<file path="config.mk">
export PLATFORM = asap7
export DESIGN_NAME = switch_egress_scheduler_flat
export DESIGN_NICKNAME = d
export VERILOG_FILES = /design/src/rtl/switch_egress_if.sv /design/src/rtl/switch_egress_scheduler.sv /design/src/flat_wrapper.sv
export SDC_FILE = /design/constraint.sdc
export NUM_CORES = 1
export LEC_CHECK = 0
export BUFFER_PORTS_ARGS = -buffer_cell BUFx4_ASAP7_75t_R
export CAP_MARGIN = 25
export CORE_ASPECT_RATIO = 0.5
export CORE_MARGIN = 3
export CORE_UTILIZATION = 40
export CORNER = BC
export DETAILED_ROUTE_END_ITERATION = 10
export GPL_TIMING_DRIVEN = 0
export MAX_ROUTING_LAYER = M5
export PLACE_DENSITY = 0.6
export SLEW_MARGIN = 15
export SYNTH_ARGS = -nofsm -noshare
export SYNTH_HDL_FRONTEND = slang
export SYNTH_SLANG_ARGS = --single-unit
</file>
<file path="constraint.sdc">
# times in ps, capacitances in fF
create_clock -name clk -period 1270 [get_ports clk]
set_input_delay 0 -clock clk [delete_from_list [all_inputs] [get_ports clk]]
set_output_delay 0 -clock clk [all_outputs]
set_load 0.5 [all_outputs]
</file>
<file path="src/rtl/switch_egress_if.sv">
// Request/grant and crossbar-select bundle between the ingress ports,
// the egress scheduler and the egress muxes.
interface switch_egress_if #(
  parameter int unsigned NUM_PORTS = 4
);
  logic [NUM_PORTS-1:0]           req_i;
  logic [NUM_PORTS*NUM_PORTS-1:0] target_i;
  logic [NUM_PORTS-1:0]           prio_i;
  logic [NUM_PORTS-1:0]           grant_o;
  logic [NUM_PORTS*NUM_PORTS-1:0] out_sel_o;
  logic [NUM_PORTS-1:0]           out_busy_o;
  logic [NUM_PORTS-1:0]           aged_o;
  logic [NUM_PORTS-1:0]           zero_tgt_o;

  modport master (
    output req_i, target_i, prio_i,
    input  grant_o, out_sel_o, out_busy_o, aged_o, zero_tgt_o
  );

  modport slave (
    input  req_i, target_i, prio_i,
    output grant_o, out_sel_o, out_busy_o, aged_o, zero_tgt_o
  );
endinterface

</file>
<file path="src/rtl/switch_egress_scheduler.sv">
// Atomic multicast egress allocator for the 4-port crossbar with timed path hold.
// Optional anti-starvation aging and egress reservation under macro STARVE_GUARD_EN.
module switch_egress_scheduler #(
  parameter int unsigned NUM_PORTS   = 4,
  parameter int unsigned XFER_CYCLES = 2,
  parameter int unsigned AGE_LIMIT   = 16
) (
  input  logic            clk,
  input  logic            rst_n,
  switch_egress_if.slave  bus
);
  localparam int unsigned CNT_W  = 4;
  localparam int unsigned PTR_W  = 2;
  localparam int unsigned AGE_W  = 8;
  localparam int unsigned NPASS  = 3;
  localparam logic [CNT_W-1:0] XFER_LD = CNT_W'(XFER_CYCLES);
  localparam logic [AGE_W-1:0] AGE_MAX = AGE_W'(AGE_LIMIT);

  logic [CNT_W-1:0]               busy_cnt [NUM_PORTS];
  logic [PTR_W-1:0]               rr_ptr;
  logic [NUM_PORTS-1:0]           grant_q;
  logic [NUM_PORTS-1:0]           zero_q;
  logic [NUM_PORTS-1:0]           busy_q;
  logic [NUM_PORTS*NUM_PORTS-1:0] sel_q;

  logic [NUM_PORTS-1:0] tgt [NUM_PORTS];
  logic [NUM_PORTS-1:0] free_c, elig_c, zero_c, aged_c;
  logic [NUM_PORTS-1:0] gnt_d, claim_d, resv_d;
  logic [NUM_PORTS-1:0] sel_d [NUM_PORTS];
  logic [NUM_PORTS-1:0] pass_mask [NPASS];
  logic [PTR_W-1:0]     rr_d, idx;

  // Per-port decode of targets, egress availability and request eligibility
  always_comb begin
    for (int i = 0; i < NUM_PORTS; i++) begin
      tgt[i]    = bus.target_i[NUM_PORTS*i +: NUM_PORTS];
      free_c[i] = (busy_cnt[i] == '0);
      elig_c[i] = bus.req_i[i] & (|tgt[i]) & ~grant_q[i];
      zero_c[i] = bus.req_i[i] & ~(|tgt[i]);
    end
  end

  // Greedy pass-ordered allocation; a port wins only if its whole mask is available
  always_comb begin
    gnt_d   = '0;
    claim_d = '0;
    resv_d  = '0;
    rr_d    = rr_ptr;
    idx     = '0;
    for (int j = 0; j < NUM_PORTS; j++) sel_d[j] = '0;
    pass_mask[0] = elig_c & aged_c;
    pass_mask[1] = elig_c & bus.prio_i & ~aged_c;
    pass_mask[2] = elig_c & ~bus.prio_i & ~aged_c;
    for (int p = 0; p < NPASS; p++) begin
      // Aged ports left unserved keep their free egresses away from everyone else
      if (p == 1) begin
        for (int i = 0; i < NUM_PORTS; i++)
          if (pass_mask[0][i] && !gnt_d[i]) resv_d = resv_d | (tgt[i] & free_c);
      end
      for (int k = 0; k < NUM_PORTS; k++) begin
        idx = PTR_W'(rr_ptr + PTR_W'(k));
        if (pass_mask[p][idx] &&
            ((tgt[idx] & ~(free_c & ~claim_d & ~resv_d)) == '0)) begin
          gnt_d[idx] = 1'b1;
          claim_d    = claim_d | tgt[idx];
          rr_d       = PTR_W'(idx + PTR_W'(1));
          for (int j = 0; j < NUM_PORTS; j++)
            if (tgt[idx][j]) sel_d[j] = NUM_PORTS'(1) << idx;
        end
      end
    end
  end

`ifdef STARVE_GUARD_EN
  logic [AGE_W-1:0]     age_q [NUM_PORTS];
  logic [AGE_W-1:0]     age_d [NUM_PORTS];
  logic [NUM_PORTS-1:0] aged_q, aged_d;

  always_comb begin
    for (int i = 0; i < NUM_PORTS; i++) begin
      age_d[i] = age_q[i];
      if (!bus.req_i[i] || gnt_d[i])              age_d[i] = '0;
      else if (elig_c[i] && age_q[i] != AGE_MAX)  age_d[i] = age_q[i] + AGE_W'(1);
      aged_d[i] = (age_d[i] == AGE_MAX);
    end
  end

  always_ff @(posedge clk or negedge rst_n) begin
    if (!rst_n) begin
      for (int i = 0; i < NUM_PORTS; i++) age_q[i] <= '0;
      aged_q <= '0;
    end else begin
      for (int i = 0; i < NUM_PORTS; i++) age_q[i] <= age_d[i];
      aged_q <= aged_d;
    end
  end

  assign aged_c     = aged_q;
  assign bus.aged_o = aged_q;
`else
  logic unused_age;
  assign unused_age = ^AGE_MAX;
  assign aged_c     = '0;
  assign bus.aged_o = '0;
`endif

  // Grant pulses, path hold counters and crossbar selects
  always_ff @(posedge clk or negedge rst_n) begin
    if (!rst_n) begin
      grant_q <= '0;
      zero_q  <= '0;
      busy_q  <= '0;
      sel_q   <= '0;
      rr_ptr  <= '0;
      for (int j = 0; j < NUM_PORTS; j++) busy_cnt[j] <= '0;
    end else begin
      grant_q <= gnt_d;
      zero_q  <= zero_c;
      rr_ptr  <= rr_d;
      for (int j = 0; j < NUM_PORTS; j++) begin
        if (claim_d[j]) begin
          busy_cnt[j]                    <= XFER_LD;
          sel_q[NUM_PORTS*j +: NUM_PORTS] <= sel_d[j];
          busy_q[j]                      <= 1'b1;
        end else if (busy_cnt[j] != '0) begin
          busy_cnt[j] <= busy_cnt[j] - CNT_W'(1);
          if (busy_cnt[j] == CNT_W'(1)) begin
            sel_q[NUM_PORTS*j +: NUM_PORTS] <= '0;
            busy_q[j]                      <= 1'b0;
          end
        end
      end
    end
  end

  assign bus.grant_o    = grant_q;
  assign bus.zero_tgt_o = zero_q;
  assign bus.out_busy_o = busy_q;
  assign bus.out_sel_o  = sel_q;
endmodule

</file>
<file path="src/flat_wrapper.sv">
// flat-port wrapper written by rule: the top's interface ports become plain ports
module switch_egress_scheduler_flat 
#(
  parameter int unsigned NUM_PORTS   = 4,
  parameter int unsigned XFER_CYCLES = 2,
  parameter int unsigned AGE_LIMIT   = 16
)
  (clk, rst_n, bus_req_i, bus_target_i, bus_prio_i, bus_grant_o, bus_out_sel_o, bus_out_busy_o, bus_aged_o, bus_zero_tgt_o);
  switch_egress_if #(.NUM_PORTS(NUM_PORTS)) bus_i ();
  input  logic clk;
  input  logic rst_n;
  input wire logic [$bits(bus_i.req_i)-1:0] bus_req_i;
  input wire logic [$bits(bus_i.target_i)-1:0] bus_target_i;
  input wire logic [$bits(bus_i.prio_i)-1:0] bus_prio_i;
  output wire logic [$bits(bus_i.grant_o)-1:0] bus_grant_o;
  output wire logic [$bits(bus_i.out_sel_o)-1:0] bus_out_sel_o;
  output wire logic [$bits(bus_i.out_busy_o)-1:0] bus_out_busy_o;
  output wire logic [$bits(bus_i.aged_o)-1:0] bus_aged_o;
  output wire logic [$bits(bus_i.zero_tgt_o)-1:0] bus_zero_tgt_o;
  assign bus_i.req_i = bus_req_i;
  assign bus_i.target_i = bus_target_i;
  assign bus_i.prio_i = bus_prio_i;
  assign bus_grant_o = bus_i.grant_o;
  assign bus_out_sel_o = bus_i.out_sel_o;
  assign bus_out_busy_o = bus_i.out_busy_o;
  assign bus_aged_o = bus_i.aged_o;
  assign bus_zero_tgt_o = bus_i.zero_tgt_o;
  switch_egress_scheduler #(.NUM_PORTS(NUM_PORTS), .XFER_CYCLES(XFER_CYCLES), .AGE_LIMIT(AGE_LIMIT)) u_core (.clk(clk), .rst_n(rst_n), .bus(bus_i));
endmodule
</file>
## After elaboration in Yosys (flattened, before gate mapping)

Index checks and enable logic that the tools add are counted.

| word-level totals | value |
|---|---|
| bits in registers | 46 |
| bits in latches | 0 |
| memory bits (writable) | 0 |
| ROM bits | 0 |
| input bits | 26 |
| output and inout port bits | 32 |
| logic and storage cells | 365 |
| memories | 0 |

| operators by class | value |
|---|---|
| add/subtract/negate cells | 10 |
| multipliers | 0 |
| div/mod/pow operators | 0 |
| $lt $le $gt $ge | 12 |
| equality and inequality tests | 4 |
| shift operators | 4 |
| mux-type cells | 172 |
| bitwise logic cells | 95 |
| reductions and logical operators | 53 |

Operators by type and width:

| operator | count |
|---|---|
| 2-to-1 mux 4 bit | 100 |
| 2-to-1 mux 16 bit | 12 |
| AND 4 bit | 25 |
| NOT 4 bit | 24 |
| OR 4 bit | 22 |
| zero test 4 bit | 16 |
| binary-select mux 4 bit (select 2 bit) | 4 |
| 2-to-1 mux 1 bit | 28 |
| binary-select mux 1 bit (select 2 bit) | 12 |
| 2-to-1 mux 2 bit | 12 |
| equality test 4 x 1 -> 1 bit, second input constant | 4 |
| logical AND 1 bit | 16 |
| nonzero test 2 bit | 8 |
| nonzero test 4 bit | 4 |
| OR reduction 4 bit | 4 |
| << shifter 1 x 2 -> 4 bit, first input constant | 4 |
| subtractor 4 x 1 -> 4 bit, second input constant | 4 |
| AND 1 bit | 12 |
| greater-or-equal comparator 3 bit, second input constant | 4 |
| less-than comparator 2 x 3 -> 1 bit, second input constant | 4 |
| NOT 2 -> 3 bit | 4 |
| nonzero test 12 bit | 1 |
| adder 2 x 1 -> 2 bit, second input constant | 4 |
| demux 1 bit (select 2 bit) | 4 |
| 4 further kinds | 18 |

## Longest topological paths before layout

Gate-level depths: netlist (run 1).

| logic depth | value |
|---|---|
| depth after elaboration | 87 |
| gate-level depth with buffers | 24 |

## Worst setup path after synthesis (run 1)

No wires, ideal clock.

| timing path | value |
|---|---|
| path type | reg-to-reg |
| from | reg u_core.rr_ptr[0] |
| to | reg u_core.sel_q[14], in the netlist u_core.bus.out_sel_o[14] |
| data arrival time | 570.6 ps |
| data required time | 1255.2 ps |
| setup slack | 684.6 ps |
| stages on the path, launching flop included | 22 |
| buffers on the path | 3 |
| clock period less this slack | 585.4 ps |
| cells stage by stage | DFFASRHQNx1 BUFx3 NAND2x1 OA211x2 AOI21x1 AO32x1 AOI211x1 BUFx6f AO31x2 AO222x2 AO21x2 OR3x1 AO21x2 AND4x1 OR3x1 AO221x1 AOI211x1 AOI221x1 AND2x4 BUFx6f AOI21x1 AO221x2 |

| between the ends | value |
|---|---|
| cells in the longest elaborated chain, start to end | 87 |

Ends and longest elaborated chain:

| what | line | RTL |
|---|---|---|
| from (decl) | switch_egress_scheduler.sv:20 | `logic [PTR_W-1:0] rr_ptr;` |
| from (signal assigned) | switch_egress_scheduler.sv:119 | `rr_ptr <= rr_d;` |
| NOT 2 -> 3 bit (not written as such) | switch_egress_scheduler.sv:63, switch_egress_scheduler.sv:65, switch_egress_scheduler.sv:68 |  |
| binary-select mux 4 bit (select 2 bit) | switch_egress_scheduler.sv:63, switch_egress_scheduler.sv:65, switch_egress_scheduler.sv:68 |  |
| 2-to-1 mux 4 bit (not written as such) | switch_egress_scheduler.sv:63, switch_egress_scheduler.sv:65, switch_egress_scheduler.sv:68 |  |
| 2-to-1 mux 4 bit | -- |  |
| AND 4 bit | switch_egress_scheduler.sv:63 | `((tgt[idx] & ~(free_c & ~claim_d & ~resv_d)) == '0)) begin` |
| zero test 4 bit | switch_egress_scheduler.sv:63 |  |
| logical AND 1 bit | switch_egress_scheduler.sv:62 | `if (pass_mask[p][idx] &&` |
| 2-to-1 mux 4 bit | switch_egress_scheduler.sv:62 |  |
| [... 71 more ...] | -- |  |
| AND 4 bit | switch_egress_scheduler.sv:63 |  |
| NOT 4 bit | switch_egress_scheduler.sv:63 |  |
| AND 4 bit | switch_egress_scheduler.sv:63 |  |
| zero test 4 bit | switch_egress_scheduler.sv:63 |  |
| logical AND 1 bit | switch_egress_scheduler.sv:62 |  |
| 2-to-1 mux 4 bit | switch_egress_scheduler.sv:62 |  |
| nonzero test 2 bit (no source line) | -- |  |
| AND reduction 2 bit (no source line) | -- |  |
| to (signal, indexed assignment) | switch_egress_scheduler.sv:123 | `sel_q[NUM_PORTS*j +: NUM_PORTS] <= sel_d[j];` |
| to (decl) | switch_egress_scheduler.sv:24 | `logic [NUM_PORTS*NUM_PORTS-1:0] sel_q;` |

Parallel ways exist; a longest one is shown, timed or not. The select of a mux whose other input is x is not followed.
A chain may end at the register's enable or synchronous reset.

## Final worst setup path (run 1)

| timing path | value |
|---|---|
| from | reg u_core.busy_cnt[12] (netlist bit) |
| to | reg u_core.busy_cnt[2] (netlist bit) |

| between the ends | value |
|---|---|
| cells in the longest elaborated chain, start to end | 84 |

Ends and longest elaborated chain:

| what | line | RTL |
|---|---|---|
| from (decl) | switch_egress_scheduler.sv:19 | `logic [CNT_W-1:0] busy_cnt [NUM_PORTS];` |
| from (signal, indexed assignment) | switch_egress_scheduler.sv:126 | `busy_cnt[j] <= busy_cnt[j] - CNT_W'(1);` |
| zero test 4 bit * | switch_egress_scheduler.sv:37 | `free_c[i] = (busy_cnt[i] == '0);` |
| NOT 4 bit | switch_egress_scheduler.sv:63 |  |
| AND 4 bit | switch_egress_scheduler.sv:63 |  |
| zero test 4 bit | switch_egress_scheduler.sv:63 |  |
| logical AND 1 bit | switch_egress_scheduler.sv:62 |  |
| 2-to-1 mux 4 bit | switch_egress_scheduler.sv:62 |  |
| NOT 4 bit | switch_egress_scheduler.sv:63 |  |
| AND 4 bit | switch_egress_scheduler.sv:63 |  |
| [... 68 more ...] | -- |  |
| NOT 4 bit | switch_egress_scheduler.sv:63 |  |
| AND 4 bit | switch_egress_scheduler.sv:63 |  |
| NOT 4 bit | switch_egress_scheduler.sv:63 |  |
| AND 4 bit | switch_egress_scheduler.sv:63 |  |
| zero test 4 bit | switch_egress_scheduler.sv:63 |  |
| logical AND 1 bit | switch_egress_scheduler.sv:62 |  |
| 2-to-1 mux 4 bit * | switch_egress_scheduler.sv:62 |  |
| 2-to-1 mux 4 bit or nonzero test 2 bit (tied branches) | -- |  |

Every way passes the cells marked *; elsewhere a longest branch is shown, timed or not.

==> results of run 1 <==
==> layer usage <==
metal	global-route usage	up-vias	part of all wire
M7	-	-	0
M6	-	0	0
M5	0.0139	0	0.030
M4	0.0354	94	0.17
M3	0.138	831	0.42
M2	0.190	4436	0.38
M1	-	2878	-
==> power groups by stage <==
stage	registers (mW)	logic, mW	clock network, mW
4_1_cts	0.0954	0.713	0.0337
2_1_floorplan	0.0951	0.591	0
6_report	0.0953	0.723	0.0330
5_1_grt	0.0966	0.743	0.0355
3_3_place_gp	0.0967	0.707	0
3_5_place_dp	0.0970	0.709	0
==> per-stage QoR <==
stage / instances / utilization / hold WS, ps / worst slack (ps) / cell area, um^2
detailed placement: 874 / 0.457 / 19.6 / 607 / 93.7
finish: 919 / 0.475 / 2.11 / 590 / 97.4
global placement: 874 / 0.457 / 20.2 / 605 / 93.7
global route: 919 / 0.475 / 0.582 / 579 / 97.4
CTS: 918 / 0.475 / 0.963 / 604 / 97.4
floorplan: 752 / - / -16.9 / 685 / 86.6
==> worst min-delay path by stage <==
stage / from / endpoint / cells after the start
finish: bus_target_i[15] / u_core.bus.out_sel_o[15] / 4
global route: bus_target_i[1] / u_core.bus.zero_tgt_o[0] / 5
CTS: bus_target_i[13] / u_core.bus.out_sel_o[7] / 4
detailed placement: rst_n / u_core.bus.out_sel_o[1] / 1
global placement: rst_n / u_core.bus.out_sel_o[11] / 1
floorplan: rst_n / u_core.bus.grant_o[0] / 0
==> cell usage after synthesis, types with 3 or more instances <==
master        n
AO221x1      33
OR4x1         5
AND2x2       53
OAI21x1      14
NAND2x1      49
DFFASRHQNx1  46
OA211x2      26
AO222x2       3
AND5x1       10
OA21x2       35
OA33x2        5
AND3x1       42
BUFx2        42
XNOR2x2       4
AOI221x1      4
AOI211x1      7
AO21x1       64
AOI21x1      24
NOR2x1       18
AO32x1       18
OR5x1         4
OR2x2        14
AND4x1       20
OA31x2        4
AO31x2        5
XOR2x2        3
NOR3x1        3
BUFx6f        3
AO211x2      15
BUFx3         9
INVx1        65
OR3x1        30
AND5x2        3
==> final cells by class <==
cell class,instances,area share
timing repair buffer,85,0.0780
clock buffer,5,0.00524
multi-input combinational,534,0.612
inverter,66,0.0298
clock inverter,3,0.00524
sequential,46,0.179
tie,50,0.0224
tap,74,0.0221
buffer,56,0.0464
==> tightest hold or removal path, stage by stage <==
cell	delay, ps
BUFx2	11
BUFx4	21
BUFx2	15
AO221x1	17
==> registers in the layout (all words and copies together), names as in the netlist <==
register               flops
u_core.bus.zero_tgt_o      4
u_core.busy_cnt           16
u_core.bus.grant_o         4
u_core.rr_ptr              2
u_core.bus.out_sel_o      16
u_core.bus.out_busy_o      4
==> logic make-up after synthesis <==
family,synth area share
compound gates,0.403
simple gates,0.289
buf+inv,0.0878
flops,0.206
xor+xnor,0.0133
other cells,0.00103
==> reports/results.ini, run 1 <==
[run_status]
outcome = finished clean

[route]
dr.pass1.iters = 4
drc_errors = 0
vias = 8239
vias_per_cell = 8.97
wl_m2_mm = 1.11
drt-initial-drc-count = 335
wl_m4_um = 491
wirelength_mm = 2.93
antenna_left = 0
m3_length_mm = 1.25
wl_per_cell_um = 3.19

[critical_path]
worst_setup_path_end_kind = flip-flop
crit_buf_inv = 3
start_kind = flip-flop
required_ps = 1307
crit_slowest_cell = AOI221x1
r2r-end = u_core.busy_cnt[2]
endpoint = u_core.busy_cnt[2]
worst-endpoint-arrival_ps = 717
r2r_setup_slack_ps = 590
cpMostUsedCell = AND3x1
path_depth = 21
crit_family = compound AO/OA/AOI/OAI gates
path_cells = AND3x1 -> NAND2x1 -> AO33x2 -> OR5x1 -> AO21x1 -> BUFx2 -> AND2x2 -> BUFx3 -> AOI21x1 -> AO21x1 -> AND3x1 -> OA21x2 -> AND3x1 -> BUFx3 -> NAND2x2 -> AND3x1 -> AOI211x1 -> AOI221x1 -> NAND2x1 -> OA211x2 -> OA211x2
crit_type = flip-flop to flip-flop
reg2reg_depth = 21
critPathLaunch = u_core.busy_cnt[12]
cp_max_fo = 10
max_stage_delay_ps = 67
timing.rr.start = u_core.busy_cnt[12]

[timing]
drv_slew = 0
final.period_utilization = 0.535
fin_skew_ps = 5.02
setup-tns-final_ps = 0
slew_headroom = 0.493
worst_slew_pin_slew_ps = 162
hold_viol_final = 0
finalSetupViolations = 0
rsz0062_at_grt = no
fmax_ghz = 1.47
period_minus_slack_ps = 680

[die]
core_region_area_um2 = 205
std_cell_rows = 37
start_util = 0.412
ioPinCount = 58
die_h_um = 16.3
dieWidth_um = 26.6
dieArea_um2 = 432

[clock_network]
cts_max_path_buffers = 2
clk_latency_ps = 48
numCtsBuffers = 5
hold_buffers = 36
htreeDepth = 2
cts.sinks = 46
path_clk_slew_ps = 24
cts_resized = 0
cts_setup_buffers = 0
cts_tree = done
cts_root_buf = BUFx4

[power]
ir_drop_v = 0.00195
p_sw_frac = 0.508
pwr-share-seq = 0.112
p_int_mw = 0.419
finalPower_mw = 0.852
p_comb_frac = 0.849
p_leak_nw = 57.3
p_sw_mw = 0.433
power_frac_clock = 0.039
powerDensity_nw_per_um2 = 8740

[cells_and_area]
drive_above_1_share = 0.395
seqCellArea_um2 = 17.4
num_antenna_cells = 0
fill_cells = 1161
layout_common_cells = 79 x BUFx2, 65 x INVx1, 64 x AO21x1
mostFrequentLayoutCell = BUFx2
multiInputGateArea_um2 = 59.6
area_growth_pct = 15.2
nets = 870

[yosys]
synth_area_per_cell_um2 = 0.120
ys.flop_type = DFFASRHQNx1
ys_async_sr_fraction = 1.00
synth_top_cells_by_area = DFFASRHQNx1 21%, AO21x1 6.6%, AO221x1 5.7%
netlist_area_um2 = 84.5
ys_types = 49
post-synth-top-area-cell = DFFASRHQNx1
yosysSeqAreaShare = 0.206
synth_top_area_share = 0.206
ys_ff_latch = 46
synthCells = 704
yosys_warnings = 1

[global_route]
grt_usage = 0.101
gr-total-overflow = 0
grt_start_max_net_pins = 47
grt_pass1_vias = 6769
grt_pass1_wl_mm = 4.20

[hold_path]
hold_class = input pin to flip-flop

[place]
gp_congestion = 0.717
dp_hpwl_mm = 2.30
port_buffers = 48

[run]
max-cap-violations = 0

No activity file was read; power rests on OpenSTA's default activity.
==> inputs of run 2 (changes only) <==
PLACE_DENSITY = 0.62   (was 0.6)
clock period = 570 ps   (was 1270 ps; I/O delays follow)
==> reports/results.ini, run 2 (synthesis results as in run 1) <==
[cells_and_area]
layout_common_cells = 70 x BUFx2, 65 x INVx1, 61 x AO21x1  ; was 79 x BUFx2, 65 x INVx1, 64 x AO21x1
design_area_um2 = 105  ; was 97.4 um^2
stdcell_count = 977  ; was 919
fill_cells = 1137  ; was 1161
drive_above_1_share = 0.453  ; was 0.395
nets = 928  ; was 870
mostFrequentLayoutCell = BUFx2  ; unchanged
seqCellArea_um2 = 17.4  ; unchanged
num_antenna_cells = 0  ; unchanged
area_growth_pct = 24.4  ; was 15.2%
utilization = 0.513  ; was 0.475
multiInputGateArea_um2 = 60.9  ; was 59.6 um^2

[timing]
setup-tns-final_ps = -6.22  ; was 0 ps
worst_slew_pin_slew_ps = 178  ; was 162 ps
worst_slack_ps = -3.55  ; was 590 ps
slew_headroom = 0.445  ; was 0.493
final.period_utilization = 1.01  ; was 0.535
rsz0062_at_grt = yes  ; was no
period_minus_slack_ps = 574  ; was 680 ps
hold_viol_final = 0  ; unchanged
finalSetupViolations = 2  ; was 0
fin_skew_ps = 5.39  ; was 5.02 ps
drv_slew = 0  ; unchanged
fmax_ghz = 1.74  ; was 1.47 GHz
hold_slack_ps = 1.79  ; was 2.11 ps

[clock_network]
numCtsBuffers = 5  ; unchanged
cts.sinks = 46  ; unchanged
path_clk_slew_ps = 22  ; was 24 ps
cts_tree = done  ; unchanged
htreeDepth = 2  ; unchanged
cts_root_buf = BUFx4  ; unchanged
cts_max_path_buffers = 2  ; unchanged
clk_latency_ps = 49  ; was 48 ps

[route]
drt-initial-drc-count = 307  ; was 335
vias = 8590  ; was 8239
wl_per_cell_um = 3.11  ; was 3.19 um
m3_length_mm = 1.34  ; was 1.25 mm
drc_errors = 0  ; unchanged
antenna_left = 0  ; unchanged
wl_m2_mm = 1.06  ; was 1.11 mm
dr.pass1.iters = 4  ; unchanged
wirelength_mm = 3.04  ; was 2.93 mm
wl_m4_um = 544  ; was 491 um
vias_per_cell = 8.79  ; was 8.97

[die]
die_h_um = 16.3  ; unchanged
dieWidth_um = 26.6  ; unchanged
dieArea_um2 = 432  ; unchanged
start_util = 0.412  ; unchanged
std_cell_rows = 37  ; unchanged
core_region_area_um2 = 205  ; unchanged
ioPinCount = 58  ; unchanged

[global_route]
m2_usage = 0.189  ; was 0.190
grt-busiest-layer = M2  ; unchanged
grt_start_max_net_pins = 47  ; unchanged
gr-total-overflow = 0  ; unchanged
grt_pass1_wl_mm = 4.36  ; was 4.20 mm
grt_pass1_vias = 7197  ; was 6769
grt_use_m3 = 0.149  ; was 0.138
grt_usage = 0.105  ; was 0.101
use_m4 = 0.0370  ; was 0.0354

[critical_path]
reg2reg_depth = 24  ; was 21
r2r_setup_slack_ps = -4  ; was 590 ps
worst_setup_path_end_kind = flip-flop  ; unchanged
worst-endpoint-arrival_ps = 609  ; was 717 ps
required_ps = 605  ; was 1307 ps
timing.rr.start = u_core.rr_ptr[0]  ; was u_core.busy_cnt[12]
crit_type = flip-flop to flip-flop  ; unchanged
cp_max_fo = 7  ; was 10
r2r-end = u_core.bus.out_sel_o[5]  ; was u_core.busy_cnt[2]
start_kind = flip-flop  ; unchanged

[place]
gp_congestion = 0.718  ; was 0.717
dpl_cell_area_um2 = 94.1  ; was 93.7 um^2
dp_hpwl_mm = 2.32  ; was 2.30 mm
dp_slack_ps = -82.2  ; was 607 ps
port_buffers = 48  ; unchanged
placed_cells = 874  ; unchanged

[hold_path]
holdPathEnd = u_core.bus.zero_tgt_o[0]  ; was u_core.bus.out_sel_o[15]
hp-start = bus_target_i[1]  ; was bus_target_i[15]
holdPathStages = 5  ; was 4
hold_class = input pin to flip-flop  ; unchanged

[run_status]
violations = negative setup slack
outcome = finished, violations left  ; was finished clean

[power]
powerDensity_nw_per_um2 = 19900  ; was 8740 nW/um^2
p_leak_nw = 66.7  ; was 57.3 nW
finalPower_mw = 2.10  ; was 0.852 mW
ir_drop_v = 0.00467  ; was 0.00195 V

[run]
max-cap-violations = 0  ; unchanged

-- run 2: area by class of cell --
class,count,area share
buffer,55,0.0521
clock buffer,6,0.00707
timing repair buffer,144,0.125
tap,74,0.0205
tie,50,0.0208
multi-input combinational,534,0.579
inverter,66,0.0280
sequential,46,0.166
clock inverter,2,0.00166
-- run 2: timing repair --
item	CTS	global route
endpoints found under the hold margin	62	0
pin swaps	25	33
setup endpoints to repair	31	25
gates cloned	3	1
gates resized for setup	29	27
setup buffers	40	16
hold buffers	36	0
-- run 2: how the worst max path moves through the flow --
| stage | to | slack [ps] | start |
|---|---|---|---|
| detailed placement | u_core.busy_cnt[2] | -82 | u_core.busy_cnt[12] |
| global placement | u_core.busy_cnt[2] | -80 | u_core.busy_cnt[4] |
| CTS | u_core.bus.out_sel_o[13] | 0.4 | u_core.rr_ptr[0] |
| global route | u_core.bus.out_sel_o[5] | -12 | u_core.rr_ptr[0] |
| finish | u_core.bus.out_sel_o[5] | -4 | u_core.rr_ptr[0] |
| floorplan | u_core.bus.out_sel_o[13] | -7 | u_core.rr_ptr[0] |
-- run 2: worst max-delay path: stages (launching register included) --
cell and delay [ps]:
DFFASRHQNx1 45, BUFx6f 20, BUFx6f 16, AND2x4 14, AO211x2 18, AO33x2 31
OR5x1 31, AOI21x1 21, OA31x2 28, AND4x1 30, AO221x2 29, AOI211x1 25
AO21x2 29, BUFx6f 14, OA21x2 16, OR5x1 30, NAND2x1 13, AOI211x1 22
BUFx3 22, BUFx3 13, BUFx3 12, AO211x2 20, AO31x2 19, OA211x2 29
AOI21x1 10
-- run 2: where the power goes --
group | leakage (nW) | internal [mW] | switching [mW]
Combinational | 60.9 | 0.870 | 0.938
Clock | 0.739 | 0.0355 | 0.0477
Sequential | 5.07 | 0.179 | 0.0251
Total | 66.7 | 1.08 | 1.01
-- run 2: layer usage --
metal  vias to the layer above  part of all wire
M3                         853              0.44
M4                         111              0.18
M5                           0             0.030
M2                        4632              0.35
M6                           0                 0
M7                           -                 0
M1                        2994                 -
